Note: the PDK is modified. The flow below ran on ASAP7 with modified .lib files, in which the cells' delays, pin capacitances and power were randomly rescaled. The results are therefore not those of the original ASAP7. The other PDK files (.lef, .gds, wire RC) are unchanged.

**config.mk**
```make
export PLATFORM = asap7
export DESIGN_NAME = pci_target_responder
export DESIGN_NICKNAME = d
export VERILOG_FILES = /design/src/rtl/pci_target_responder.sv
export SDC_FILE = /design/constraint.sdc
export NUM_CORES = 1
export LEC_CHECK = 0
export ABC_CLOCK_PERIOD_IN_PS = 1170
export BC_NLDM_LIB_FILES = /design/modified/asap7sc7p5t_AO_RVT_FF_nldm_211120.lib /design/modified/asap7sc7p5t_INVBUF_RVT_FF_nldm_220122.lib /design/modified/asap7sc7p5t_OA_RVT_FF_nldm_211120.lib /design/modified/asap7sc7p5t_SIMPLE_RVT_FF_nldm_211120.lib /design/modified/asap7sc7p5t_SEQ_RVT_FF_nldm_220123.lib
export BUFFER_PORTS_ARGS = -buffer_cell BUFx2_ASAP7_75t_R
export CORE_ASPECT_RATIO = 0.6
export CORE_UTILIZATION = 35
export CORNER = BC
export CTS_CLUSTER_DIAMETER = 15
export DETAILED_ROUTE_END_ITERATION = 16
export PLACE_DENSITY = 0.51
export SETUP_SLACK_MARGIN = 20.0
export SLEW_MARGIN = 20
export SYNTH_ARGS = -nofsm -noshare
export SYNTH_HDL_FRONTEND = slang
export SYNTH_SLANG_ARGS = --single-unit
```
**constraint.sdc**
```tcl
# times in ps, capacitances in fF
create_clock -name clk -period 1170 [get_ports clk]
set_clock_uncertainty 5 [all_clocks]
set_input_delay 175.5 -clock clk [delete_from_list [all_inputs] [get_ports clk]]
set_output_delay 175.5 -clock clk [all_outputs]
set_load 2 [all_outputs]
```
**src/rtl/pci_target_responder.sv**
```systemverilog
// pci_target_responder
//   PCI memory target for the lab bus. It decodes master address phases, claims
//   hits in a 2**ADDR_BITS-word window with fast DEVSEL_, inserts WAIT_STATES
//   TRDY_ wait cycles before the first data phase, and then serves single or burst
//   reads and writes to a small internal register file. Bursts advance the word
//   index by one per transfer and wrap inside the window.
//
// Ports
//   clk      in   bus clock, everything sampled on posedge
//   reset    in   asynchronous active-high reset
//   FRAME_   in   master frame (active low)
//   IRDY_    in   master ready (active low)
//   C_BE_    in   [3:0] command in the address phase, byte enables (active low) after
//   ad_in    in   [31:0] AD bus as sampled
//   ad_out   out  [31:0] read data for AD
//   ad_oe    out  1 = drive ad_out onto AD
//   DEVSEL_  out  device select (active low)
//   TRDY_    out  target ready (active low)
module pci_target_responder #(
  parameter logic [31:0] BASE_ADDR   = 32'h0000_1000,
  parameter int          ADDR_BITS   = 4,
  parameter int          WAIT_STATES = 2
) (
  input  logic        clk,
  input  logic        reset,
  input  logic        FRAME_,
  input  logic        IRDY_,
  input  logic [3:0]  C_BE_,
  input  logic [31:0] ad_in,
  output logic [31:0] ad_out,
  output logic        ad_oe,
  output logic        DEVSEL_,
  output logic        TRDY_
);

  localparam int          NUM_WORDS  = 1 << ADDR_BITS;
  localparam logic [3:0]  CMD_MEM_RD = 4'b0110;
  localparam logic [3:0]  CMD_MEM_WR = 4'b0111;
  // WAIT is left when the counter reaches zero, so it is preloaded with N-1.
  localparam logic [1:0]  WAIT_LOAD  = (WAIT_STATES == 0) ? 2'd0 : 2'(WAIT_STATES - 1);

  typedef enum logic [2:0] {
    ST_IDLE,
    ST_WAIT,
    ST_DATA,
    ST_TURN,
    ST_IGNORE
  } state_t;

  state_t                 state_reg, state_next;
  logic                   frame_prev_reg;
  logic [ADDR_BITS-1:0]   idx_reg, idx_next;
  logic                   write_reg, write_next;
  logic [1:0]             wait_cnt_reg, wait_cnt_next;
  logic [31:0]            ad_out_reg, ad_out_next;
  logic [31:0]            mem_word [NUM_WORDS];

  logic                   addr_phase;
  logic                   addr_hit;
  logic [ADDR_BITS-1:0]   addr_idx;
  logic [ADDR_BITS-1:0]   idx_inc;
  logic                   transfer;

  // frame_prev_reg resets low so a FRAME_ still held low after reset is never
  // mistaken for a new address phase: only a fresh falling edge starts a cycle.
  assign addr_phase = !FRAME_ && frame_prev_reg;
  assign addr_idx   = ad_in[ADDR_BITS+1:2];
  assign addr_hit   = ((C_BE_ == CMD_MEM_RD) || (C_BE_ == CMD_MEM_WR)) &&
                      (ad_in[31:ADDR_BITS+2] == BASE_ADDR[31:ADDR_BITS+2]);
  assign idx_inc    = idx_reg + ADDR_BITS'(1);
  // TRDY_ is low for the whole DATA state, so IRDY_ alone qualifies a transfer.
  assign transfer   = (state_reg == ST_DATA) && !IRDY_;

  // Register file: one word per generate slice, byte-lane writes.
  genvar gi;
  generate
    for (gi = 0; gi < NUM_WORDS; gi++) begin : g_word
      logic [31:0] word_reg;

      always_ff @(posedge clk or posedge reset) begin
        if (reset) begin
          word_reg <= '0;
        end else if (transfer && write_reg && (idx_reg == ADDR_BITS'(gi))) begin
          for (int b = 0; b < 4; b++) begin
            if (!C_BE_[b]) begin
              word_reg[8*b +: 8] <= ad_in[8*b +: 8];
            end
          end
        end
      end

      assign mem_word[gi] = word_reg;
    end
  endgenerate

  always_ff @(posedge clk or posedge reset) begin
    if (reset) begin
      state_reg      <= ST_IDLE;
      frame_prev_reg <= 1'b0;
      idx_reg        <= '0;
      write_reg      <= 1'b0;
      wait_cnt_reg   <= 2'd0;
      ad_out_reg     <= '0;
    end else begin
      state_reg      <= state_next;
      frame_prev_reg <= FRAME_;
      idx_reg        <= idx_next;
      write_reg      <= write_next;
      wait_cnt_reg   <= wait_cnt_next;
      ad_out_reg     <= ad_out_next;
    end
  end

  always_comb begin
    state_next    = state_reg;
    idx_next      = idx_reg;
    write_next    = write_reg;
    wait_cnt_next = wait_cnt_reg;
    ad_out_next   = ad_out_reg;
    DEVSEL_       = 1'b1;
    TRDY_         = 1'b1;
    ad_oe         = 1'b0;

    case (state_reg)
      ST_IDLE: begin
        if (addr_phase) begin
          if (addr_hit) begin
            idx_next      = addr_idx;
            write_next    = (C_BE_ == CMD_MEM_WR);
            wait_cnt_next = WAIT_LOAD;
            // Prefetch the first read word so it is ready when TRDY_ first falls.
            if (C_BE_ == CMD_MEM_RD) begin
              ad_out_next = mem_word[addr_idx];
            end
            state_next = (WAIT_STATES == 0) ? ST_DATA : ST_WAIT;
          end else begin
            state_next = ST_IGNORE;
          end
        end
      end

      ST_WAIT: begin
        DEVSEL_ = 1'b0;
        ad_oe   = !write_reg;
        if (wait_cnt_reg == 2'd0) begin
          state_next = ST_DATA;
        end else begin
          wait_cnt_next = wait_cnt_reg - 2'd1;
        end
      end

      ST_DATA: begin
        DEVSEL_ = 1'b0;
        TRDY_   = 1'b0;
        ad_oe   = !write_reg;
        if (transfer) begin
          if (FRAME_) begin
            state_next = ST_TURN;
          end else begin
            idx_next = idx_inc;
            if (!write_reg) begin
              ad_out_next = mem_word[idx_inc];
            end
          end
        end
      end

      ST_TURN: begin
        state_next = ST_IDLE;
      end

      ST_IGNORE: begin
        if (FRAME_ && IRDY_) begin
          state_next = ST_IDLE;
        end
      end

      default: begin
        state_next = ST_IDLE;
      end
    endcase
  end

  assign ad_out = ad_out_reg;

endmodule
```
**asap7_excerpts/config.mk**
```make
# From asap7/config.mk (excerpt)
# The design's config.mk overrides what is set with ?=.
export DONT_USE_CELLS          = *x1p*_ASAP7* *xp*_ASAP7*
export DONT_USE_CELLS          += SDF* ICG*
export IO_PLACER_H             ?= M4
export IO_PLACER_V             ?= M5
export PLACE_DENSITY ?= 0.60
export MIN_ROUTING_LAYER       ?= M2
export MIN_CLK_ROUTING_LAYER   ?= M4
export MAX_ROUTING_LAYER       ?= M7
```
**asap7_excerpts/tech.lef**
```lef
# From asap7/lef/asap7_tech_1x_201209.lef (excerpt)
LAYER M1
  TYPE ROUTING ;
  DIRECTION VERTICAL ;
  PITCH 0.036 ;
  WIDTH 0.018 ;
END M1
LAYER M2
  TYPE ROUTING ;
  DIRECTION HORIZONTAL ;
  WIDTH 0.018 ;
  PITCH 0.045 0.036 ;
END M2
LAYER M3
  TYPE ROUTING ;
  DIRECTION VERTICAL ;
  PITCH 0.036 ;
  WIDTH 0.018 ;
END M3
LAYER M4
  TYPE ROUTING ;
  DIRECTION HORIZONTAL ;
  PITCH 0.048 ;
  WIDTH 0.024 ;
END M4
LAYER M5
  TYPE ROUTING ;
  DIRECTION VERTICAL ;
  PITCH 0.048 ;
  WIDTH 0.024 ;
END M5
LAYER M6
  TYPE ROUTING ;
  DIRECTION HORIZONTAL ;
  PITCH 0.064 ;
  WIDTH 0.032 ;
END M6
LAYER M7
  TYPE ROUTING ;
  DIRECTION VERTICAL ;
  PITCH 0.064 ;
  WIDTH 0.032 ;
  TYPE ROUTING ;
  DIRECTION VERTICAL ;
END M7
# From asap7/lef/asap7sc7p5t_28_R_1x_220121a.lef (excerpt)
SITE asap7sc7p5t
  CLASS CORE ;
  SIZE 0.054 BY 0.270 ;
END asap7sc7p5t
```
**asap7_excerpts/setRC.tcl**
```tcl
# From asap7/setRC.tcl (excerpt)
# kohm/um and fF/um, for estimates until the routed wires are extracted.
set_layer_rc -layer M2 -resistance 4.62311E-02 -capacitance 1.84542E-01
set_layer_rc -layer M3 -resistance 3.63251E-02 -capacitance 1.53955E-01
set_layer_rc -layer M4 -resistance 2.03083E-02 -capacitance 1.89434E-01
set_layer_rc -layer M5 -resistance 1.93005E-02 -capacitance 1.71593E-01
set_layer_rc -layer M6 -resistance 1.18619E-02 -capacitance 1.76146E-01
set_layer_rc -layer M7 -resistance 1.25311E-02 -capacitance 1.47030E-01
set_wire_rc -signal -resistance 3.23151E-02 -capacitance 1.73323E-01
set_wire_rc -clock -resistance 5.13971E-02 -capacitance 1.44549E-01
```
**asap7_excerpts/modified/cells.lib**
```liberty
/* Modified .lib (not the original ASAP7 values) */
/* Excerpt of the modified library that the flow read. It holds, for a selection of cell families,
   the type with the most total area after synthesis of run 1. It also covers part of the worst
   setup path after synthesis of run 1. Some of that path's arcs have their delay table, with only
   the index points near the path's slews and loads. Of an arc's conditions, only those that set its
   delay on the path are kept. The other tables are samples, cut to their first index points. All
   files have the units and conditions of the first. Other cells, attributes and tables are omitted.
   */
/* /design/modified/asap7sc7p5t_AO_RVT_FF_nldm_211120.lib (modified) */
library (asap7sc7p5t_AO_RVT_FF_nldm_211120) {
  delay_model : table_lookup;
  capacitive_load_unit (1,ff);
  leakage_power_unit : "1pW";
  time_unit : "1ps";
  voltage_unit : "1V";
  input_threshold_pct_fall : 50;
  input_threshold_pct_rise : 50;
  nom_voltage : 0.77;
  output_threshold_pct_fall : 50;
  output_threshold_pct_rise : 50;
  slew_lower_threshold_pct_fall : 10;
  slew_lower_threshold_pct_rise : 10;
  slew_upper_threshold_pct_fall : 90;
  slew_upper_threshold_pct_rise : 90;
  lu_table_template (delay_template_7x7_x1) {
    variable_1 : input_net_transition;
    variable_2 : total_output_net_capacitance;
  }
  cell (AO21x1_ASAP7_75t_R) {
    area : 0.08748;
    leakage_power () {
      value : 197.656;
    }
    pin (Y) {
      direction : output;
      function : "(A1 * A2) + (B)";
      max_capacitance : 46.08;
    }
    pin (A1) {
      direction : input;
      capacitance : 0.682009;
      rise_capacitance : 0.682009;
      fall_capacitance : 0.672757;
    }
    pin (A2) {
      direction : input;
      capacitance : 0.69759;
      rise_capacitance : 0.69759;
      fall_capacitance : 0.697401;
    }
    pin (B) {
      direction : input;
      capacitance : 0.697909;
      rise_capacitance : 0.6895;
      fall_capacitance : 0.697909;
    }
  }
  cell (AOI21x1_ASAP7_75t_R) {
    area : 0.11664;
    pin (Y) {
      direction : output;
      function : "(!A1 * !B) + (!A2 * !B)";
      max_capacitance : 23.04;
      timing () {
        related_pin : "B";
        timing_sense : negative_unate;
        timing_type : combinational;
        when : "(A1 * !A2)";
        cell_rise (delay_template_7x7_x1) {
          index_1 ("10, 20, 40");
          index_2 ("0.36, 0.72");
          values ( \
            "7.16453, 8.04969", \
            "9.00404, 10.1854", \
            "11.5187, 13.0408" \
          );
        }
      }
    }
    pin (A1) {
      direction : input;
      capacitance : 1.36377;
      rise_capacitance : 1.34561;
      fall_capacitance : 1.36377;
    }
    pin (A2) {
      direction : input;
      capacitance : 1.19875;
      rise_capacitance : 1.19772;
      fall_capacitance : 1.19875;
    }
    pin (B) {
      direction : input;
      capacitance : 1.36578;
      rise_capacitance : 1.36578;
      fall_capacitance : 1.36304;
    }
  }
}
/* /design/modified/asap7sc7p5t_INVBUF_RVT_FF_nldm_220122.lib (modified) */
library (asap7sc7p5t_INVBUF_RVT_FF_nldm_211120) {
  lu_table_template (delay_template_7x7_x1) {
    variable_1 : input_net_transition;
    variable_2 : total_output_net_capacitance;
  }
  cell (BUFx2_ASAP7_75t_R) {
    area : 0.0729;
    leakage_power () {
      value : 126.989;
    }
    pin (Y) {
      direction : output;
      function : "A";
      max_capacitance : 92.16;
      timing () {
        related_pin : "A";
        timing_sense : positive_unate;
        timing_type : combinational;
        cell_rise (delay_template_7x7_x1) {
          index_1 ("5, 10");
          index_2 ("1.44, 2.88");
          values ( \
            "9.49642, 11.2079", \
            "10.6375, 12.3446" \
          );
        }
      }
    }
    pin (A) {
      direction : input;
      capacitance : 0.490486;
      rise_capacitance : 0.490486;
      fall_capacitance : 0.4902;
    }
  }
  cell (INVx1_ASAP7_75t_R) {
    area : 0.04374;
    leakage_power () {
      value : 79.9097;
    }
    pin (Y) {
      direction : output;
      function : "!A";
      max_capacitance : 46.08;
      timing () {
        related_pin : "A";
        timing_sense : negative_unate;
        timing_type : combinational;
        cell_rise (delay_template_7x7_x1) {
          index_1 ("5, 10");
          index_2 ("0.72, 1.44, 2.88");
          values ( \
            "3.80956, 5.2581, 8.09456", \
            "4.89367, 6.49158, 9.31527" \
          );
        }
      }
    }
    pin (A) {
      direction : input;
      capacitance : 0.670042;
      rise_capacitance : 0.670004;
      fall_capacitance : 0.670042;
    }
  }
}
/* /design/modified/asap7sc7p5t_OA_RVT_FF_nldm_211120.lib (modified) */
library (asap7sc7p5t_OA_RVT_FF_nldm_211120) {
  lu_table_template (delay_template_7x7_x1) {
    variable_1 : input_net_transition;
    variable_2 : total_output_net_capacitance;
  }
  power_lut_template (power_template_7x7_x1) {
    variable_1 : input_transition_time;
    variable_2 : total_output_net_capacitance;
  }
  cell (OA211x2_ASAP7_75t_R) {
    area : 0.11664;
    pin (Y) {
      direction : output;
      function : "(A1 * B * C) + (A2 * B * C)";
      max_capacitance : 92.16;
      timing () {
        related_pin : "B";
        timing_sense : positive_unate;
        timing_type : combinational;
        when : "(A1 * A2 * C)";
        cell_fall (delay_template_7x7_x1) {
          index_1 ("5, 10, 20");
          index_2 ("1.44, 2.88, 5.76");
          values ( \
            "26.338, 29.3033, 34.0136", \
            "27.9691, 30.931, 35.6521", \
            "31.1907, 34.1568, 38.8797" \
          );
        }
      }
    }
    pin (A1) {
      direction : input;
      capacitance : 0.438344;
      rise_capacitance : 0.434678;
      fall_capacitance : 0.438344;
    }
    pin (A2) {
      direction : input;
      capacitance : 0.462039;
      rise_capacitance : 0.461754;
      fall_capacitance : 0.462039;
    }
    pin (B) {
      direction : input;
      capacitance : 0.353984;
      rise_capacitance : 0.353984;
      fall_capacitance : 0.348536;
    }
    pin (C) {
      direction : input;
      capacitance : 0.362281;
      rise_capacitance : 0.362281;
      fall_capacitance : 0.355705;
    }
  }
  cell (OA21x2_ASAP7_75t_R) {
    area : 0.10206;
    leakage_power () {
      value : 249.809;
    }
    pin (Y) {
      direction : output;
      function : "(A1 * B) + (A2 * B)";
      max_capacitance : 92.16;
      internal_power () {
        related_pin : "B";
        when : "(!A1 * A2)";
        rise_power (power_template_7x7_x1) {
          index_1 ("5, 10, 20");
          index_2 ("1.44, 2.88");
          values ( \
            "0.305118, 0.319238", \
            "0.296827, 0.31001", \
            "0.290144, 0.299577" \
          );
        }
      }
    }
    pin (A1) {
      direction : input;
      capacitance : 0.500869;
      rise_capacitance : 0.494197;
      fall_capacitance : 0.500869;
    }
    pin (A2) {
      direction : input;
      capacitance : 0.525277;
      rise_capacitance : 0.525277;
      fall_capacitance : 0.525221;
    }
    pin (B) {
      direction : input;
      capacitance : 0.51542;
      rise_capacitance : 0.51542;
      fall_capacitance : 0.509694;
    }
  }
}
/* /design/modified/asap7sc7p5t_SIMPLE_RVT_FF_nldm_211120.lib (modified) */
library (asap7sc7p5t_SIMPLE_RVT_FF_nldm_250407) {
  lu_table_template (delay_template_7x7) {
    variable_1 : input_net_transition;
    variable_2 : total_output_net_capacitance;
  }
  power_lut_template (power_template_7x7) {
    variable_1 : input_transition_time;
    variable_2 : total_output_net_capacitance;
  }
  cell (AND2x2_ASAP7_75t_R) {
    area : 0.08748;
    cell_leakage_power : 105.098;
    leakage_power () {
      value : 105.098;
    }
    pin (Y) {
      direction : output;
      function : "(A * B)";
      max_capacitance : 92.16;
      timing () {
        related_pin : "A";
        timing_sense : positive_unate;
        timing_type : combinational;
        cell_rise (delay_template_7x7) {
          index_1 ("5, 10, 20");
          index_2 ("1.44, 2.88, 5.76");
          values ( \
            "9.08908, 10.6454, 13.3301", \
            "9.69575, 11.2506, 13.9317", \
            "10.7785, 12.3415, 15.0306" \
          );
        }
      }
    }
    pin (A) {
      direction : input;
      capacitance : 0.593803;
      rise_capacitance : 0.593803;
      fall_capacitance : 0.581948;
    }
    pin (B) {
      direction : input;
      capacitance : 0.605862;
      rise_capacitance : 0.604946;
      fall_capacitance : 0.605862;
    }
  }
  cell (NAND2x1_ASAP7_75t_R) {
    area : 0.08748;
    cell_leakage_power : 144.585;
    leakage_power () {
      value : 144.585;
    }
    pin (Y) {
      direction : output;
      function : "(!A) + (!B)";
      max_capacitance : 46.08;
      timing () {
        related_pin : "A";
        timing_sense : negative_unate;
        timing_type : combinational;
        cell_rise (delay_template_7x7) {
          index_1 ("5, 10, 20");
          index_2 ("0.72, 1.44, 2.88");
          values ( \
            "5.50601, 6.92761, 9.691", \
            "6.66973, 8.09982, 10.882", \
            "8.72895, 10.4305, 13.3224" \
          );
        }
      }
      internal_power () {
        related_pin : "B";
        rise_power (power_template_7x7) {
          index_1 ("5, 10");
          index_2 ("0.72, 1.44");
          values ( \
            "0.300431, 0.328468", \
            "0.274011, 0.298336" \
          );
        }
      }
    }
    pin (A) {
      direction : input;
      capacitance : 0.981872;
      rise_capacitance : 0.981872;
      fall_capacitance : 0.951232;
    }
    pin (B) {
      direction : input;
      capacitance : 0.9833;
      rise_capacitance : 0.981835;
      fall_capacitance : 0.9833;
    }
  }
  cell (NOR2x1_ASAP7_75t_R) {
    area : 0.08748;
    cell_leakage_power : 60.0935;
    leakage_power () {
      value : 60.0935;
    }
    pin (Y) {
      direction : output;
      function : "(!A * !B)";
      max_capacitance : 46.08;
      timing () {
        related_pin : "A";
        timing_sense : negative_unate;
        timing_type : combinational;
        cell_rise (delay_template_7x7) {
          index_1 ("5, 10, 20");
          index_2 ("0.72, 1.44");
          values ( \
            "4.25595, 5.44087", \
            "5.02041, 6.24315", \
            "6.00528, 7.46313" \
          );
        }
      }
    }
    pin (A) {
      direction : input;
      capacitance : 1.00228;
      rise_capacitance : 0.96853;
      fall_capacitance : 1.00228;
    }
    pin (B) {
      direction : input;
      capacitance : 1.01585;
      rise_capacitance : 1.01585;
      fall_capacitance : 1.01405;
    }
  }
  cell (OR3x1_ASAP7_75t_R) {
    area : 0.08748;
    cell_leakage_power : 109.21;
    leakage_power () {
      value : 109.21;
    }
    pin (Y) {
      direction : output;
      function : "(A) + (B) + (C)";
      max_capacitance : 46.08;
    }
    pin (A) {
      direction : input;
      capacitance : 0.607936;
      rise_capacitance : 0.607936;
      fall_capacitance : 0.606794;
    }
    pin (B) {
      direction : input;
      capacitance : 0.570264;
      rise_capacitance : 0.559358;
      fall_capacitance : 0.570264;
    }
    pin (C) {
      direction : input;
      capacitance : 0.601029;
      rise_capacitance : 0.588842;
      fall_capacitance : 0.601029;
    }
  }
  cell (OR4x1_ASAP7_75t_R) {
    area : 0.10206;
    pin (Y) {
      direction : output;
      function : "(A) + (B) + (C) + (D)";
      max_capacitance : 46.08;
      timing () {
        related_pin : "D";
        timing_sense : positive_unate;
        timing_type : combinational;
        cell_fall (delay_template_7x7) {
          index_1 ("5, 10");
          index_2 ("0.72, 1.44, 2.88");
          values ( \
            "26.2417, 29.2058, 34.054", \
            "27.0606, 30.0224, 34.8655" \
          );
        }
      }
    }
    pin (A) {
      direction : input;
      capacitance : 0.610945;
      rise_capacitance : 0.610945;
      fall_capacitance : 0.609503;
    }
    pin (B) {
      direction : input;
      capacitance : 0.57069;
      rise_capacitance : 0.559994;
      fall_capacitance : 0.57069;
    }
    pin (C) {
      direction : input;
      capacitance : 0.569471;
      rise_capacitance : 0.557689;
      fall_capacitance : 0.569471;
    }
    pin (D) {
      direction : input;
      capacitance : 0.586312;
      rise_capacitance : 0.573503;
      fall_capacitance : 0.586312;
    }
  }
  cell (OR4x2_ASAP7_75t_R) {
    area : 0.11664;
    pin (Y) {
      direction : output;
      function : "(A) + (B) + (C) + (D)";
      max_capacitance : 92.16;
      timing () {
        related_pin : "D";
        timing_sense : positive_unate;
        timing_type : combinational;
        cell_fall (delay_template_7x7) {
          index_1 ("10, 20, 40");
          index_2 ("2.88, 5.76, 11.52");
          values ( \
            "36.7599, 42.1573, 51.0016", \
            "38.2687, 43.6699, 52.5209", \
            "40.9808, 46.3873, 55.2524" \
          );
        }
      }
    }
    pin (A) {
      direction : input;
      capacitance : 0.610966;
      rise_capacitance : 0.610966;
      fall_capacitance : 0.609899;
    }
    pin (B) {
      direction : input;
      capacitance : 0.570992;
      rise_capacitance : 0.560114;
      fall_capacitance : 0.570992;
    }
    pin (C) {
      direction : input;
      capacitance : 0.568865;
      rise_capacitance : 0.557523;
      fall_capacitance : 0.568865;
    }
    pin (D) {
      direction : input;
      capacitance : 0.585635;
      rise_capacitance : 0.572892;
      fall_capacitance : 0.585635;
    }
  }
  cell (OR5x1_ASAP7_75t_R) {
    area : 0.11664;
    pin (Y) {
      direction : output;
      function : "(A) + (B) + (C) + (D) + (E)";
      max_capacitance : 46.08;
      timing () {
        related_pin : "E";
        timing_sense : positive_unate;
        timing_type : combinational;
        cell_fall (delay_template_7x7) {
          index_1 ("5, 10, 20, 40");
          index_2 ("0.72, 1.44, 2.88");
          values ( \
            "32.4535, 35.7239, 41.0301", \
            "33.3142, 36.5764, 41.8938", \
            "34.8122, 38.077, 43.387", \
            "37.2613, 40.5413, 45.8567" \
          );
        }
      }
    }
    pin (A) {
      direction : input;
      capacitance : 0.527626;
      rise_capacitance : 0.527626;
      fall_capacitance : 0.525855;
    }
    pin (B) {
      direction : input;
      capacitance : 0.485905;
      rise_capacitance : 0.475308;
      fall_capacitance : 0.485905;
    }
    pin (C) {
      direction : input;
      capacitance : 0.484041;
      rise_capacitance : 0.47293;
      fall_capacitance : 0.484041;
    }
    pin (D) {
      direction : input;
      capacitance : 0.484418;
      rise_capacitance : 0.472445;
      fall_capacitance : 0.484418;
    }
    pin (E) {
      direction : input;
      capacitance : 0.522334;
      rise_capacitance : 0.509597;
      fall_capacitance : 0.522334;
    }
  }
  cell (TIEHIx1_ASAP7_75t_R) {
    area : 0.04374;
    cell_leakage_power : 1.72969;
    leakage_power () {
      value : 1.72969;
    }
    pin (H) {
      direction : output;
      function : "1";
    }
  }
  cell (XNOR2x2_ASAP7_75t_R) {
    area : 0.16038;
    cell_leakage_power : 209.936;
    leakage_power () {
      value : 209.936;
    }
    pin (Y) {
      direction : output;
      function : "(A * B) + (!A * !B)";
      max_capacitance : 92.16;
      timing () {
        related_pin : "A";
        timing_sense : non_unate;
        timing_type : combinational;
        cell_rise (delay_template_7x7) {
          index_1 ("5, 10, 20");
          index_2 ("1.44, 2.88, 5.76");
          values ( \
            "11.4044, 12.6515, 14.8904", \
            "12.0399, 13.2899, 15.5266", \
            "13.1521, 14.4005, 16.643" \
          );
        }
      }
    }
    pin (A) {
      direction : input;
      capacitance : 1.33116;
      rise_capacitance : 1.32327;
      fall_capacitance : 1.33116;
    }
    pin (B) {
      direction : input;
      capacitance : 1.24764;
      rise_capacitance : 1.24764;
      fall_capacitance : 1.12941;
    }
  }
}
/* /design/modified/asap7sc7p5t_SEQ_RVT_FF_nldm_220123.lib (modified) */
library (asap7sc7p5t_SEQ_RVT_FF_nldm_220123) {
  lu_table_template (delay_template_7x7) {
    variable_1 : input_net_transition;
    variable_2 : total_output_net_capacitance;
  }
  power_lut_template (passive_power_template_7x1) {
    variable_1 : input_transition_time;
  }
  cell (DFFASRHQNx1_ASAP7_75t_R) {
    area : 0.37908;
    leakage_power () {
      value : 360.368;
    }
    pin (QN) {
      direction : output;
      function : "IQN";
      max_capacitance : 46.08;
      timing () {
        related_pin : "CLK";
        timing_sense : non_unate;
        timing_type : rising_edge;
        cell_rise (delay_template_7x7) {
          index_1 ("5, 10, 20");
          index_2 ("0.72, 1.44");
          values ( \
            "29.5551, 32.3806", \
            "30.7672, 33.6008", \
            "32.9334, 35.7674" \
          );
        }
      }
    }
    pin (CLK) {
      direction : input;
      capacitance : 0.49812;
      rise_capacitance : 0.49812;
      fall_capacitance : 0.497928;
      internal_power () {
        when : "(!D * !RESETN * !SETN * !QN)";
        rise_power (passive_power_template_7x1) {
          index_1 ("5, 10");
          values ( \
            "0.44823, 0.441744" \
          );
        }
      }
    }
    pin (D) {
      direction : input;
      capacitance : 0.617195;
      rise_capacitance : 0.617195;
      fall_capacitance : 0.614306;
    }
    pin (RESETN) {
      direction : input;
      capacitance : 0.79488;
      rise_capacitance : 0.79488;
      fall_capacitance : 0.7923;
    }
    pin (SETN) {
      direction : input;
      capacitance : 1.15282;
      rise_capacitance : 1.15049;
      fall_capacitance : 1.15282;
    }
    ff (IQN,IQNN) {
      clear : "!SETN";
      clocked_on : "CLK";
      next_state : "!D";
      preset : "!RESETN";
    }
  }
}
```
# results with the modified .lib
# Word level (Yosys, flattened, before mapping)
# Index checks and enable logic that the tools add are counted.
dict set report word_totals {
  register_bits 555
  inputBits 40
}
dict set report op_classes {
  n_addsub 2
  order_cmp 2
  eq_ne 31
  muxes 32
  n_bitwise 6
  n_reduce_logical 100
}
# op n
set ops {}
lappend ops {{32-bit two-way mux} 10}
lappend ops {{32-bit binary-select mux with 4-bit select} 2}
lappend ops {{2-bit AND reduction} 64}
lappend ops {{32-bit case mux with 2 select lines} 1}
lappend ops {{4-bit == test (second input constant)} 8}
lappend ops {{26-bit by 7-bit == test with 1-bit output (second input constant)} 1}
lappend ops {{4-bit by 3-bit == test with 1-bit output (second input constant)} 6}
lappend ops {{1-bit logical AND} 21}
lappend ops {{2-bit inequality test (second input constant)} 10}
lappend ops {{3-bit two-way mux} 6}
lappend ops {{4-bit two-way mux} 4}
lappend ops {{3-bit case mux with 4 select lines} 1}
lappend ops {{5-bit greater-or-equal comparator (second input constant)} 2}
lappend ops {{4-bit inverter with 5-bit output} 2}
lappend ops {{5-bit AND reduction} 2}
lappend ops {{4-bit by 2-bit == test with 1-bit output (second input constant)} 2}
lappend ops {{4-bit case mux with 2 select lines} 1}
lappend ops {{7-bit AND reduction} 1}
lappend ops {{2-bit two-way mux} 3}
lappend ops {{4-bit by 1-bit adder with 4-bit output (second input constant)} 1}
lappend ops {{4-bit by 1-bit == test with 1-bit output (second input constant)} 1}
lappend ops {{4-bit logical NOT} 1}
lappend ops {{1-bit inverter} 4}
lappend ops {{2-bit case mux with 2 select lines} 1}
lappend ops {{13 further kinds} 18}

# Logic depth before layout (Yosys ltp)
# Gate-level depths: netlist of run 1.
dict set report depth {
  word_depth 9
  ltp_mapped 10
}

# Least setup slack after synthesis of run 1
# No wires, ideal clock.
dict set report synth_path {
  kind {input to register}
  startpoint {in ad_in[21]}
  endpoint {reg wait_cnt_reg[0]}
  setup_ps 11.9
  t_arrival_ps 353.5
  required_time_ps 1153.1
  path_slack_ps 799.6
  path_stages 6
  path_buffers 0
  cell_sequence {OR4x1 -> OR5x1 -> OR4x2 -> OR5x1 -> OA211x2 -> AOI21x1}
}
dict set report synth_between {
  elab_chain_cells 4
}
# item line_no
set synth_lines {}
lappend synth_lines {{start: declaration} 29} ;# input logic [31:0] ad_in,
lappend synth_lines {{26-bit by 7-bit == test with 1-bit output} 69} ;# (ad_in[31:ADDR_BITS+2] == BASE_ADDR[31:ADDR_BITS+2]);
lappend synth_lines {{1-bit logical AND} 68} ;# assign addr_hit = ((C_BE_ == CMD_MEM_RD) || (C_BE_ == CMD_MEM_WR)) &&
lappend synth_lines {{2-bit inequality test (no line)} --}
lappend synth_lines {{4-bit AND reduction (no line)} --}
lappend synth_lines {{end signal: assignment} 109} ;# wait_cnt_reg <= wait_cnt_next;
lappend synth_lines {{end: declaration} 54} ;# logic [1:0] wait_cnt_reg, wait_cnt_next;
# No other way between the ends.
# A chain may end at the register's enable or synchronous reset.

# Final worst setup path of run 1
dict set report layout_path {
  startpoint {in ad_in[2]}
  endpoint {reg ad_out_reg[7], in the netlist ad_out[7]}
}
dict set report layout_between {
  elab_chain_cells 8
}
# item line_no
set layout_lines {}
lappend layout_lines {{4-bit inverter with 5-bit output (not written as such)} 133} ;# ad_out_next = mem_word[addr_idx];
lappend layout_lines {{32-bit binary-select mux with 4-bit select} 133}
lappend layout_lines {{32-bit two-way mux (not written as such) (2 in series)} 133}
lappend layout_lines {{32-bit two-way mux} 132} ;# if (C_BE_ == CMD_MEM_RD) begin
lappend layout_lines {{32-bit two-way mux} 127} ;# if (addr_hit) begin
lappend layout_lines {{32-bit two-way mux} 126} ;# if (addr_phase) begin
lappend layout_lines {{32-bit case mux with 2 select lines} 124} ;# case (state_reg)
lappend layout_lines {{end signal: assignment} 110} ;# ad_out_reg <= ad_out_next;
lappend layout_lines {{end: declaration} 55} ;# logic [31:0] ad_out_reg, ad_out_next;
# No other way between the ends. The select of a mux whose other input is x is not followed.

# Use of the excerpt's cells after synthesis of run 1
# cell_type n total_area_um2
set synth_cells_by_type {}
lappend synth_cells_by_type {DFFASRHQNx1 555 210.389}
lappend synth_cells_by_type {NAND2x1 854 74.708}
lappend synth_cells_by_type {OA21x2 527 53.786}
lappend synth_cells_by_type {OA211x2 347 40.474}
lappend synth_cells_by_type {BUFx2 386 28.139}
lappend synth_cells_by_type {AO21x1 230 20.120}
lappend synth_cells_by_type {AND2x2 176 15.396}
lappend synth_cells_by_type {INVx1 322 14.084}
lappend synth_cells_by_type {OR3x1 133 11.635}
lappend synth_cells_by_type {AOI21x1 23 2.683}
lappend synth_cells_by_type {OR4x1 22 2.245}
lappend synth_cells_by_type {NOR2x1 24 2.100}
lappend synth_cells_by_type {OR5x1 3 0.350}
lappend synth_cells_by_type {XNOR2x2 1 0.160}
lappend synth_cells_by_type {OR4x2 1 0.117}
lappend synth_cells_by_type {TIEHIx1 1 0.044}
lappend synth_cells_by_type {{types not in the excerpt (13)} 249 32.820}
lappend synth_cells_by_type {{all cells} 3854 509.250}

# Slew, load and delay along the worst setup path after synthesis of run 1
# No wires, ideal clock.
dict set report synth_path_start {
  kind {input to register}
  port_arrival_ps 175.5
}
# cell_type pins edges in_slew_ps output_load_fF cell_delay_ps
set synth_path_arcs {}
lappend synth_path_arcs {OR4x1 D->Y fall->fall 0.0 0.52 24.6}
lappend synth_path_arcs {OR5x1 E->Y fall->fall 9.2 0.59 32.6}
lappend synth_path_arcs {OR4x2 D->Y fall->fall 10.9 4.95 40.8}
lappend synth_path_arcs {OR5x1 E->Y fall->fall 21.9 2.18 41.0}
lappend synth_path_arcs {OA211x2 B->Y fall->fall 19.7 1.36 30.9}
lappend synth_path_arcs {AOI21x1 B->Y fall->rise 11.4 0.62 8.1}
dict set report synth_capture {
  t_arrival_ps 353.5
  required_time_ps 1153.1
  path_slack_ps 799.6
}

# results with the modified .lib
==> metrics.yaml, run 1 <==
floorplan.core_area_sq_um: 1450
post_synth_num_cell_types: 29
cp_common_cell: "OA211x2_ASAP7_75t_R"
num-nets-final: 4201
timing.hold.ws_ps: 33.9
amount_of_wire_on_m4_after_detailed_routing_um: 1490
die_width_um: 51.2
globalRouteTotalUtil: 0.107
cts_repair_resize_count: 0
synth_area_per_cell_sq_um: 0.132
core.rowCount: 109
via_per_inst: 8.55
transition_time_at_the_pin_with_the_least_slew_margin_ps: 260
cp_cell_sequence: "BUFx4 > INVx3 > BUFx6f > OA211x2 > AO21x1 > OA211x2 > OR3x1 > AO22x1"
ys_warn_count: 1
vias: 38116
launch_point_of_the_worst_reg_to_reg_path: "idx_reg[0]"
post-route-period-util: 0.458
top_level_ports: 75
clock_insertion_delay_at_the_later_pin_of_the_skew_report_ps: 51
netlist_top_cells_area: "DFFASRHQNx1_ASAP7_75t_R (41%), NAND2x1_ASAP7_75t_R (15%), OA21x2_ASAP7_75t_R (11%)"
period_needed_ps: 536
netlist_instances: 3854
timing.hold.worst.start: "g_word[15].word_reg[7]"
timing.reg2reg.setup_slack_ps: 783
powerDensity_nw_per_um2: 5250
arrival_time_worst_endpoint_ps: 574
path_clk_slew_ps: 9
hold-path-endpoint: "g_word[15].word_reg[7]"
start_util: 0.352
grt_start_max_net_pins: 146
startpoint_type: "primary input"
kind_of_cell_adding_the_most_delay_to_the_critical_path: "buffers and inverters"
worst_slew_margin_rel: 0.186
worstHoldPathCells: 2
tritoncts: "built"
cts_setup_buffers: 0
hold_viol: 0
worstRegToRegCells: 8
crit_fanout: 108
synthDominantAreaCellType: "DFFASRHQNx1_ASAP7_75t_R"
critical-path-max-stage-delay_ps: 77
synth.cell_area_sq_um: 509
timing.critical_path.slowest_stage_cell: "INVx3_ASAP7_75t_R"
die_height_um: 31.5
cts.path.max_buffers: 3
post_synth_most_frequent_cells: "NAND2x1_ASAP7_75t_R (854), DFFASRHQNx1_ASAP7_75t_R (555), OA21x2_ASAP7_75t_R (527)"
cap_viol_max_count: 0
grt_pass1_vias: 30671
port_buffers: 74
status: "finished clean"
post-place-ws_ps: 634
drtIter0Drc: 1119
grt_overflow_total: 0
path_class: "primary input to register"
route.layer.m2.wl_um: 6810
timing.final.max_slew_violations: 0
cts.sinks: 555
largest_reg_flops: 512
flow.area_growth_from_synthesis_pct: 6.19
fin_ws_ps: 634
num_antenna_cells: 0
hold_class: "register to register"
buffer_type_at_the_clock_tree_root: "BUFx16f_ASAP7_75t_R"
number_of_setup_violations_in_the_final_report: 0
critical_path.reg2reg.endpoint: "ad_out[16]"
htree_levels: 2
synth.ff_latch_count: 555
synth_top_cell_area_share: 0.413
yosys.cell_count.top_type: "NAND2x1_ASAP7_75t_R"
dp.final_hpwl_um: 8650
leakage_nw: 601
routed_wl_um: 14800
cts_bufs_inserted: 35
cp_endpoint_kind: "register"
ant_nets: 0
drive_gt1_frac: 0.317
tns_ps: 0
cts_hold_buffers: 0
avgRoutedWirePerCell_um: 3.33
drt-pass1-iter-count: 4
power.ir.vdd_worst_v: 0.00201
timing.critical_path.buf_inv: 3
rsz0062_at_grt: "false"
synth.yosys.seq_area_share: 0.413
grt_first_pass_wirelength_um: 20900
m3RoutedLength_um: 6250
fp.dieArea_sq_um: 1620
achievable-frequency_ghz: 1.87
placer_s_final_routability_congestion_estimate: 0.558
dominant_synthesized_flop_cell: "DFFASRHQNx1_ASAP7_75t_R"
crit_required_ps: 1208
async_set_reset_flop_share_out_of_synthesis: 1.00
drc_errors: 0
## area by class of cell
type                       instances  area, sq um
clock buffer                      51         17.1
multi-input combinational       2590          257
inverter                         322         14.2
clock inverter                    11        0.977
timing repair buffer             102         9.27
sequential                       555          210
fill                            7219          907
tap                              273         7.96
tie                              555         24.3
## stage by stage
stage          cell area (sq um)  std cells  power [mW]   util
2_1_floorplan                533       4408        1.93      -
3_3_place_gp                 521       4393        2.02  0.360
3_5_place_dp                 521       4393        2.02  0.360
4_1_cts                      540       4455        2.83  0.373
5_1_grt                      541       4459        2.90  0.374
6_report                     541       4459        2.84  0.374
## per-layer routing
layer  vias to the layer above  share of wire  track usage
M5                           3          0.019       0.0141
M3                        2368           0.42        0.185
M6                           0              0            0
M2                       22457           0.46        0.300
M1                       13101              -            -
M4                         187           0.10       0.0287
M7                           -              0            0
## worst register-to-register path: cells and delay by family (launching register included)
family	cells	stage delay (ps)
flops	1	68
buf+inv	2	81
compound gates	5	155
simple gates	1	73
## how the worst max path moves through the flow
stage / endpoint / cells past startpoint / start / slack [ps]
floorplan: ad_out[0] / 1 / reset / 195
global placement: ad_out[2] / 8 / ad_in[2] / 638
detailed placement: ad_out[7] / 8 / ad_in[2] / 634
CTS: ad_out[7] / 8 / ad_in[2] / 691
global route: ad_out[7] / 8 / ad_in[2] / 646
finish: ad_out[7] / 8 / ad_in[2] / 634
## power breakdown
group,switching [mW],total [mW],internal [mW]
registers,0.0514,0.973,0.921
clock network,0.270,0.812,0.541
logic,0.481,1.05,0.571
total,0.803,2.84,2.03
## layout by cell type (no fill, tap or decap), drive strengths merged, types with 24 or more instances in the layout
master,netlist,final
AND2,176,176
AND3,24,24
AO21,231,231
AO22,98,98
BUF,386,153
DFFASRHQN,555,555
INV,322,332
NAND2,854,854
NOR2,24,24
OA21,527,527
OA211,347,347
OA33,53,53
OR2,31,31
OR3,133,133
TIEHI,1,555
## cells by family after synthesis
family | Yosys count | share of synthesized area
buffers and inverters | 708 | 0.0829
AOI/OAI and AO/OA | 1318 | 0.284
other | 1 | 0.0000859
DFF | 555 | 0.413
xor gates and xnor gates | 1 | 0.000315
and+or+nand+nor | 1271 | 0.219
No activity file was read; power rests on OpenSTA's default activity.
==> run 2: changes to the inputs <==
--- a/config.mk
+++ b/config.mk
@@ -5,7 +5,7 @@
 export SDC_FILE = /design/constraint.sdc
 export NUM_CORES = 1
 export LEC_CHECK = 0
-export ABC_CLOCK_PERIOD_IN_PS = 1170
+export ABC_CLOCK_PERIOD_IN_PS = 554
 export BC_NLDM_LIB_FILES = /design/modified/asap7sc7p5t_AO_RVT_FF_nldm_211120.lib /design/modified/asap7sc7p5t_INVBUF_RVT_FF_nldm_220122.lib /design/modified/asap7sc7p5t_OA_RVT_FF_nldm_211120.lib /design/modified/asap7sc7p5t_SIMPLE_RVT_FF_nldm_211120.lib /design/modified/asap7sc7p5t_SEQ_RVT_FF_nldm_220123.lib
 export BUFFER_PORTS_ARGS = -buffer_cell BUFx2_ASAP7_75t_R
 export CORE_ASPECT_RATIO = 0.6
==> constraint.sdc (replaced) <==
# times in ps, capacitances in fF
create_clock -name clk -period 554 [get_ports clk]
set_clock_uncertainty 5 [all_clocks]
set_input_delay 83.1 -clock clk [delete_from_list [all_inputs] [get_ports clk]]
set_output_delay 83.1 -clock clk [all_outputs]
set_load 2 [all_outputs]
# results with the modified .lib
==> run 2 against run 1 <==
  * Core utilization about the same
  * Critical path depth shrank 1
  * Non-clock buffer count up 9
  * Sequential cell count unchanged
  * Via count rose by 0.96%
  * Clock power rose by 110%
  * Combinational power grew 110%
  * Count of clock-buffer cells in the layout grew 2
  * Cell count grew 0.18%
  * Routed wire length rose by 2.1%
  * Die area did not move
  * Cell area is 0.11% higher
  * Critical endpoint is now ad_oe
==> metrics.yaml, run 2 (synthesis gave the netlist of run 1 again) <==
cts.sinks: 555  # unchanged
final_core_util: 0.374  # +0.000413
launch_point_of_the_worst_reg_to_reg_path: "idx_reg[1]"
placed_cell_area_sq_um: 523  # +0.21%
path_clk_slew_ps: 11  # about the same
flow.area_growth_from_synthesis_pct: 6.31
most_common_cell_after_layout_fill_and_taps_aside: "NAND2x1_ASAP7_75t_R"
power.ir.vdd_worst_v: 0.00493  # +140%
placer_s_final_routability_congestion_estimate: 0.577  # +3.4%
via_per_inst: 8.61  # +0.78%
timing.final.max_slew_violations: 0  # unchanged
floorplan.core_area_sq_um: 1450  # unchanged
post-place-ws_ps: 172  # -461 ps
timing.critical_path.slowest_stage_cell: "AND2x2_ASAP7_75t_R"
achievable-frequency_ghz: 2.67
hold_class: "primary input to asynchronous set/reset pin"
port_buffers: 74  # unchanged
timing.reg2reg.setup_slack_ps: 194  # -589 ps
grt_overflow_total: 0  # unchanged
drtIter0Drc: 1097  # -2.0%
dpl_cells: 4403  # +0.23%
num_antenna_cells: 0  # unchanged
core.rowCount: 109  # unchanged
start_util: 0.352  # unchanged
drive_gt1_frac: 0.318  # +0.00130
htree_levels: 2  # unchanged
buffer_type_at_the_clock_tree_root: "BUFx16f_ASAP7_75t_R"
fin_total_pwr_mw: 5.99  # +110%
routed_wl_um: 15100  # +2.1%
globalRouteTotalUtil: 0.109  # +0.00200
transition_time_at_the_pin_with_the_least_slew_margin_ps: 253  # -7.37 ps
worst_slew_margin_rel: 0.209  # +0.0230
powerDensity_nw_per_um2: 11100  # +110%
critical-path-max-stage-delay_ps: 68  # -9 ps
worstRegToRegCells: 6  # -2
fp.dieArea_sq_um: 1620  # unchanged
design_area_sq_um: 541  # +0.11%
grt_start_max_net_pins: 130  # -11%
critical_path.reg2reg.endpoint: "ad_out[2]"
timing.critical_path.buf_inv: 4  # +1
cap_viol_max_count: 0  # unchanged
ant_nets: 0  # unchanged
tritoncts: "built"
status: "finished clean"
post-route-period-util: 0.675
clock_insertion_delay_at_the_later_pin_of_the_skew_report_ps: 55  # +5 ps
arrival_time_worst_endpoint_ps: 286  # -288 ps
drt-pass1-iter-count: 4  # unchanged
drc_errors: 0  # unchanged
top_level_ports: 75  # unchanged
num-nets-final: 4209  # +0.19%
crit_fanout: 62  # -43%
finalNonFillerCells: 4467  # +0.18%
fin_ws_ps: 180  # -454 ps
grt_first_pass_wirelength_um: 21300  # +1.8%
dp.final_hpwl_um: 9100  # +5.2%
mostFrequentLayoutCells: "NAND2x1_ASAP7_75t_R (854), DFFASRHQNx1_ASAP7_75t_R (555), TIEHIx1_ASAP7_75t_R (555)"
largest_reg_flops: 512  # unchanged
startpoint_type: "register"
vias: 38483  # +0.96%
tns_ps: 0  # unchanged
cp_endpoint_kind: "output port"
timing.hold.ws_ps: 32.0  # -1.94 ps
period_needed_ps: 374
crit_required_ps: 466  # -742 ps
hold_viol: 0  # unchanged
die_height_um: 31.5  # unchanged
die_width_um: 51.2  # unchanged
avgRoutedWirePerCell_um: 3.39  # +1.9%
fillerInstances: 7214  # -0.069%
number_of_setup_violations_in_the_final_report: 0  # unchanged
leakage_nw: 602  # +0.13%
kind_of_cell_adding_the_most_delay_to_the_critical_path: "simple AND/OR/NAND/NOR gates"
cts_repair_resize_count: 0  # unchanged
rsz0062_at_grt: "false"
cts_bufs_inserted: 34  # -2.9%
path_class: "register to output port"
cp_cell_sequence: "INVx1 > AND2x2 > INVx1 > BUFx3 > NAND2x1 > AND2x2 > BUFx2"
cts.path.max_buffers: 3  # unchanged
grt_pass1_vias: 30918  # +0.81%
cts_hold_buffers: 0  # unchanged
cts_setup_buffers: 0  # unchanged
==> run 2: cell count changes in the layout (fill, tap and decap cells not counted) <==
cell,previous run,this run
INVx4_ASAP7_75t_R,1,0
BUFx3_ASAP7_75t_R,15,22
BUFx4f_ASAP7_75t_R,8,10
INVx6_ASAP7_75t_R,0,1
INVx3_ASAP7_75t_R,3,4
BUFx12f_ASAP7_75t_R,1,0
BUFx6f_ASAP7_75t_R,9,12
CKINVDCx10_ASAP7_75t_R,1,0
INVx2_ASAP7_75t_R,9,6
==> run 2: power by group <==
group          switching, mW  internal [mW]
Sequential             0.110           1.94
Clock                  0.563           1.15
Combinational           1.02           1.20
Total                   1.69           4.29
==> run 2: final cells by class <==
type | count | area, sq um | area share
Clock buffer | 53 | 17.4 | 0.0321
Tap cell | 273 | 7.96 | 0.0147
Sequential cell | 555 | 210 | 0.389
Multi-Input combinational cell | 2590 | 257 | 0.474
Tie cell | 555 | 24.3 | 0.0448
Timing Repair Buffer | 111 | 10.1 | 0.0186
Clock inverter | 8 | 0.510 | 0.000943
Inverter | 322 | 14.2 | 0.0262
==> run 2: worst max-delay path by stage <==
stage | start | end | slack, ps | cells past startpoint
after global routing | state_reg[1] | ad_oe | 166 | 7
after detailed placement | ad_in[30] | ad_out[15] | 172 | 8
after global placement | ad_in[30] | ad_out[15] | 174 | 8
final | state_reg[1] | ad_oe | 180 | 7
after CTS | state_reg[1] | ad_oe | 178 | 7
after floorplan | reset | ad_out[0] | 70 | 1
==> run 2: layer usage <==
metal	up-vias	track usage	wire length (um)
M6	0	0.000650	9
M7	-	0	0
M5	6	0.0126	252
M1	13117	-	-
M4	196	0.0340	1670
M3	2519	0.188	6410
M2	22645	0.304	6800
==> run 2: worst register-to-register path: cells and delay by family, from the launching register on <==
family          cells  stage delay (ps)
compound gates      5              233
flops               1               79
buf+inv             1               39
==> run 3: changes to the inputs <==
--- a/config.mk
+++ b/config.mk
@@ -5,7 +5,7 @@
 export SDC_FILE = /design/constraint.sdc
 export NUM_CORES = 1
 export LEC_CHECK = 0
-export ABC_CLOCK_PERIOD_IN_PS = 554
+export ABC_CLOCK_PERIOD_IN_PS = 340
 export BC_NLDM_LIB_FILES = /design/modified/asap7sc7p5t_AO_RVT_FF_nldm_211120.lib /design/modified/asap7sc7p5t_INVBUF_RVT_FF_nldm_220122.lib /design/modified/asap7sc7p5t_OA_RVT_FF_nldm_211120.lib /design/modified/asap7sc7p5t_SIMPLE_RVT_FF_nldm_211120.lib /design/modified/asap7sc7p5t_SEQ_RVT_FF_nldm_220123.lib
 export BUFFER_PORTS_ARGS = -buffer_cell BUFx2_ASAP7_75t_R
 export CORE_ASPECT_RATIO = 0.6
@@ -13,7 +13,7 @@
 export CORNER = BC
 export CTS_CLUSTER_DIAMETER = 15
 export DETAILED_ROUTE_END_ITERATION = 16
-export PLACE_DENSITY = 0.51
+export PLACE_DENSITY = 0.53
 export SETUP_SLACK_MARGIN = 20.0
 export SLEW_MARGIN = 20
 export SYNTH_ARGS = -nofsm -noshare
==> constraint.sdc (replaced) <==
# times in ps, capacitances in fF
create_clock -name clk -period 340 [get_ports clk]
set_clock_uncertainty 5 [all_clocks]
set_input_delay 51 -clock clk [delete_from_list [all_inputs] [get_ports clk]]
set_output_delay 51 -clock clk [all_outputs]
set_load 2 [all_outputs]
# results with the modified .lib
==> run 3 against run 2 <==
  * Worst setup slack worse by 150 ps
  * Core utilization up 0.54 points
  * Sequential cell count unchanged
  * Die area unchanged
  * Combinational power up 64%
  * Count of clock-buffer cells in the layout down 7
  * Largest cell class unchanged
  * First-iteration DRC count down 20%
  * Critical path depth down 1
  * Largest power group unchanged
  * Non-clock buffer count up 98
  * Total power up 63%
  * Cell count up 2.2%
  * Sequential share of layout area down 0.56 points
==> metrics.yaml, run 3 (synthesis gave the netlist of run 1 again) <==
achievable-frequency_ghz: 3.20
critical_path.startpoint: "idx_reg[1]"
worstRegToRegCells: 6  # unchanged
globalRoutem4Util: 0.0314  # -0.00268
critical_path.reg2reg.endpoint: "ad_out[17]"
num-nets-final: 4307  # +2.3%
flow.area_growth_from_synthesis_pct: 7.85
period_needed_ps: 312
crit_required_ps: 376  # -90 ps
ant_nets: 0  # unchanged
timing.reg2reg.setup_slack_ps: 28  # -167 ps
die_height_um: 31.5  # unchanged
mostFrequentLayoutCells: "NAND2x1_ASAP7_75t_R (854), DFFASRHQNx1_ASAP7_75t_R (555), TIEHIx1_ASAP7_75t_R (555)"
tritoncts: "built"
hold_class: "primary input to asynchronous set/reset pin"
fp.dieArea_sq_um: 1620  # unchanged
groute.layer.m2.usage: 0.297  # -0.00651
fillerInstances: 7151  # -0.87%
grt_busiest_layer: "M2"
status: "finished clean"
top_level_ports: 75  # unchanged
grt_overflow_total: 0  # unchanged
via_per_inst: 8.52  # -1.1%
routed_wl_um: 14900  # -1.8%
most_common_cell_after_layout_fill_and_taps_aside: "NAND2x1_ASAP7_75t_R"
startpoint_type: "register"
post-place-ws_ps: 52.0  # -120 ps
drt-pass1-iter-count: 4  # unchanged
floorplan.core_area_sq_um: 1450  # unchanged
cts_bufs_inserted: 34  # unchanged
cts_repair_resize_count: 0  # unchanged
launch_point_of_the_worst_reg_to_reg_path: "idx_reg[1]"
timing.final.max_slew_violations: 0  # unchanged
leakage_nw: 618  # +2.7%
rsz0062_at_grt: "false"
avgRoutedWirePerCell_um: 3.26  # -4.0%
htree_levels: 2  # unchanged
worst_slew_margin_rel: 0.188  # -0.0208
path_class: "register to register"
dp.final_hpwl_um: 9340  # +2.6%
drtIter0Drc: 882  # -20%
cp_endpoint_kind: "register"
drc_errors: 0  # unchanged
finalNonFillerCells: 4566  # +2.2%
transition_time_at_the_pin_with_the_least_slew_margin_ps: 260  # +6.67 ps
core.rowCount: 109  # unchanged
cap_viol_max_count: 0  # unchanged
cts.path.max_buffers: 3  # unchanged
die_width_um: 51.2  # unchanged
hold_viol: 0  # unchanged
start_util: 0.352  # unchanged
placer_s_final_routability_congestion_estimate: 0.568  # -1.6%
tns_ps: 0  # unchanged
largest_reg_flops: 512  # unchanged
vias: 38902  # +1.1%
groute.layer.m3.usage: 0.187  # -0.000455
num_antenna_cells: 0  # unchanged
dpl_cells: 4502  # +2.2%
post-route-period-util: 0.919
grt_start_max_net_pins: 104  # -20%
timing.hold.ws_ps: 9.32  # -22.6 ps
clock_insertion_delay_at_the_later_pin_of_the_skew_report_ps: 50  # -6 ps
number_of_setup_violations_in_the_final_report: 0  # unchanged
globalRouteTotalUtil: 0.107  # -0.00205
drive_gt1_frac: 0.334  # +0.0157
powerDensity_nw_per_um2: 17700  # +60%
buffer_type_at_the_clock_tree_root: "BUFx16f_ASAP7_75t_R"
cts.sinks: 555  # unchanged
cts_setup_buffers: 0  # unchanged
crit_fanout: 103  # +66%
fin_ws_ps: 27.6  # -152 ps
final_core_util: 0.379  # +0.00544
path_clk_slew_ps: 13  # +2 ps
arrival_time_worst_endpoint_ps: 349  # +63 ps
grt_pass1_vias: 31121  # +0.66%
power.ir.vdd_worst_v: 0.00730  # +48%
grt_first_pass_wirelength_um: 20900  # -1.9%
port_buffers: 74  # unchanged
## run 3: where the power goes
group | switching [mW] | leakage, nW | internal (mW)
combinational | 1.68 | 458 | 1.96
clock | 0.939 | 26.6 | 1.83
sequential | 0.170 | 134 | 3.16
total | 2.79 | 618 | 6.95
## run 3: what timing repair did
action	4_1_cts	5_1_grt
hold endpoints to repair	9	0
hold buffers	2	0
setup endpoints to repair	0	0
## run 3: how the worst max path moves through the flow
stage | end | slack, ps | depth (start not counted)
after floorplan | ad_out[0] | 23 | 1
after global placement | ad_out[9] | 51 | 8
after detailed placement | ad_out[11] | 52 | 8
after CTS | ad_oe | 63 | 7
after global routing | ad_out[17] | 40 | 6
final | ad_out[17] | 28 | 6
## run 3: critical path: stages (launching register included)
cell and delay, ps:
DFFASRHQNx1_ASAP7_75t_R 54, BUFx3_ASAP7_75t_R 22, BUFx6f_ASAP7_75t_R 18, OA211x2_ASAP7_75t_R 63, OA33x2_ASAP7_75t_R 31, AND3x1_ASAP7_75t_R 10, OA31x2_ASAP7_75t_R 17
## run 3: cell type report
cell class	count	area (sq um)	share of cell area
Timing Repair Buffer	209	18.1	0.0329
Tap cell	273	7.96	0.0145
Sequential cell	555	210	0.383
Clock inverter	16	1.15	0.00210
Multi-Input combinational cell	2590	257	0.467
Tie cell	555	24.3	0.0442
Clock buffer	46	16.6	0.0302
Inverter	322	14.2	0.0259
## run 3: stage by stage
stage / cell area, sq um / power (mW)
after floorplan: 534 / 6.52
after global placement: 531 / 6.99
after detailed placement: 531 / 6.98
after CTS: 549 / 9.72
after global routing: 549 / 9.94
final: 549 / 9.74
## run 3: metal layers
metal,part of all wire,routed length (um),vias to the layer above
M7,0,0,-
M6,0.000067,1,0
M5,0.015,222,2
M4,0.11,1690,170
M3,0.43,6360,2563
M2,0.44,6590,22853
M1,-,-,13314
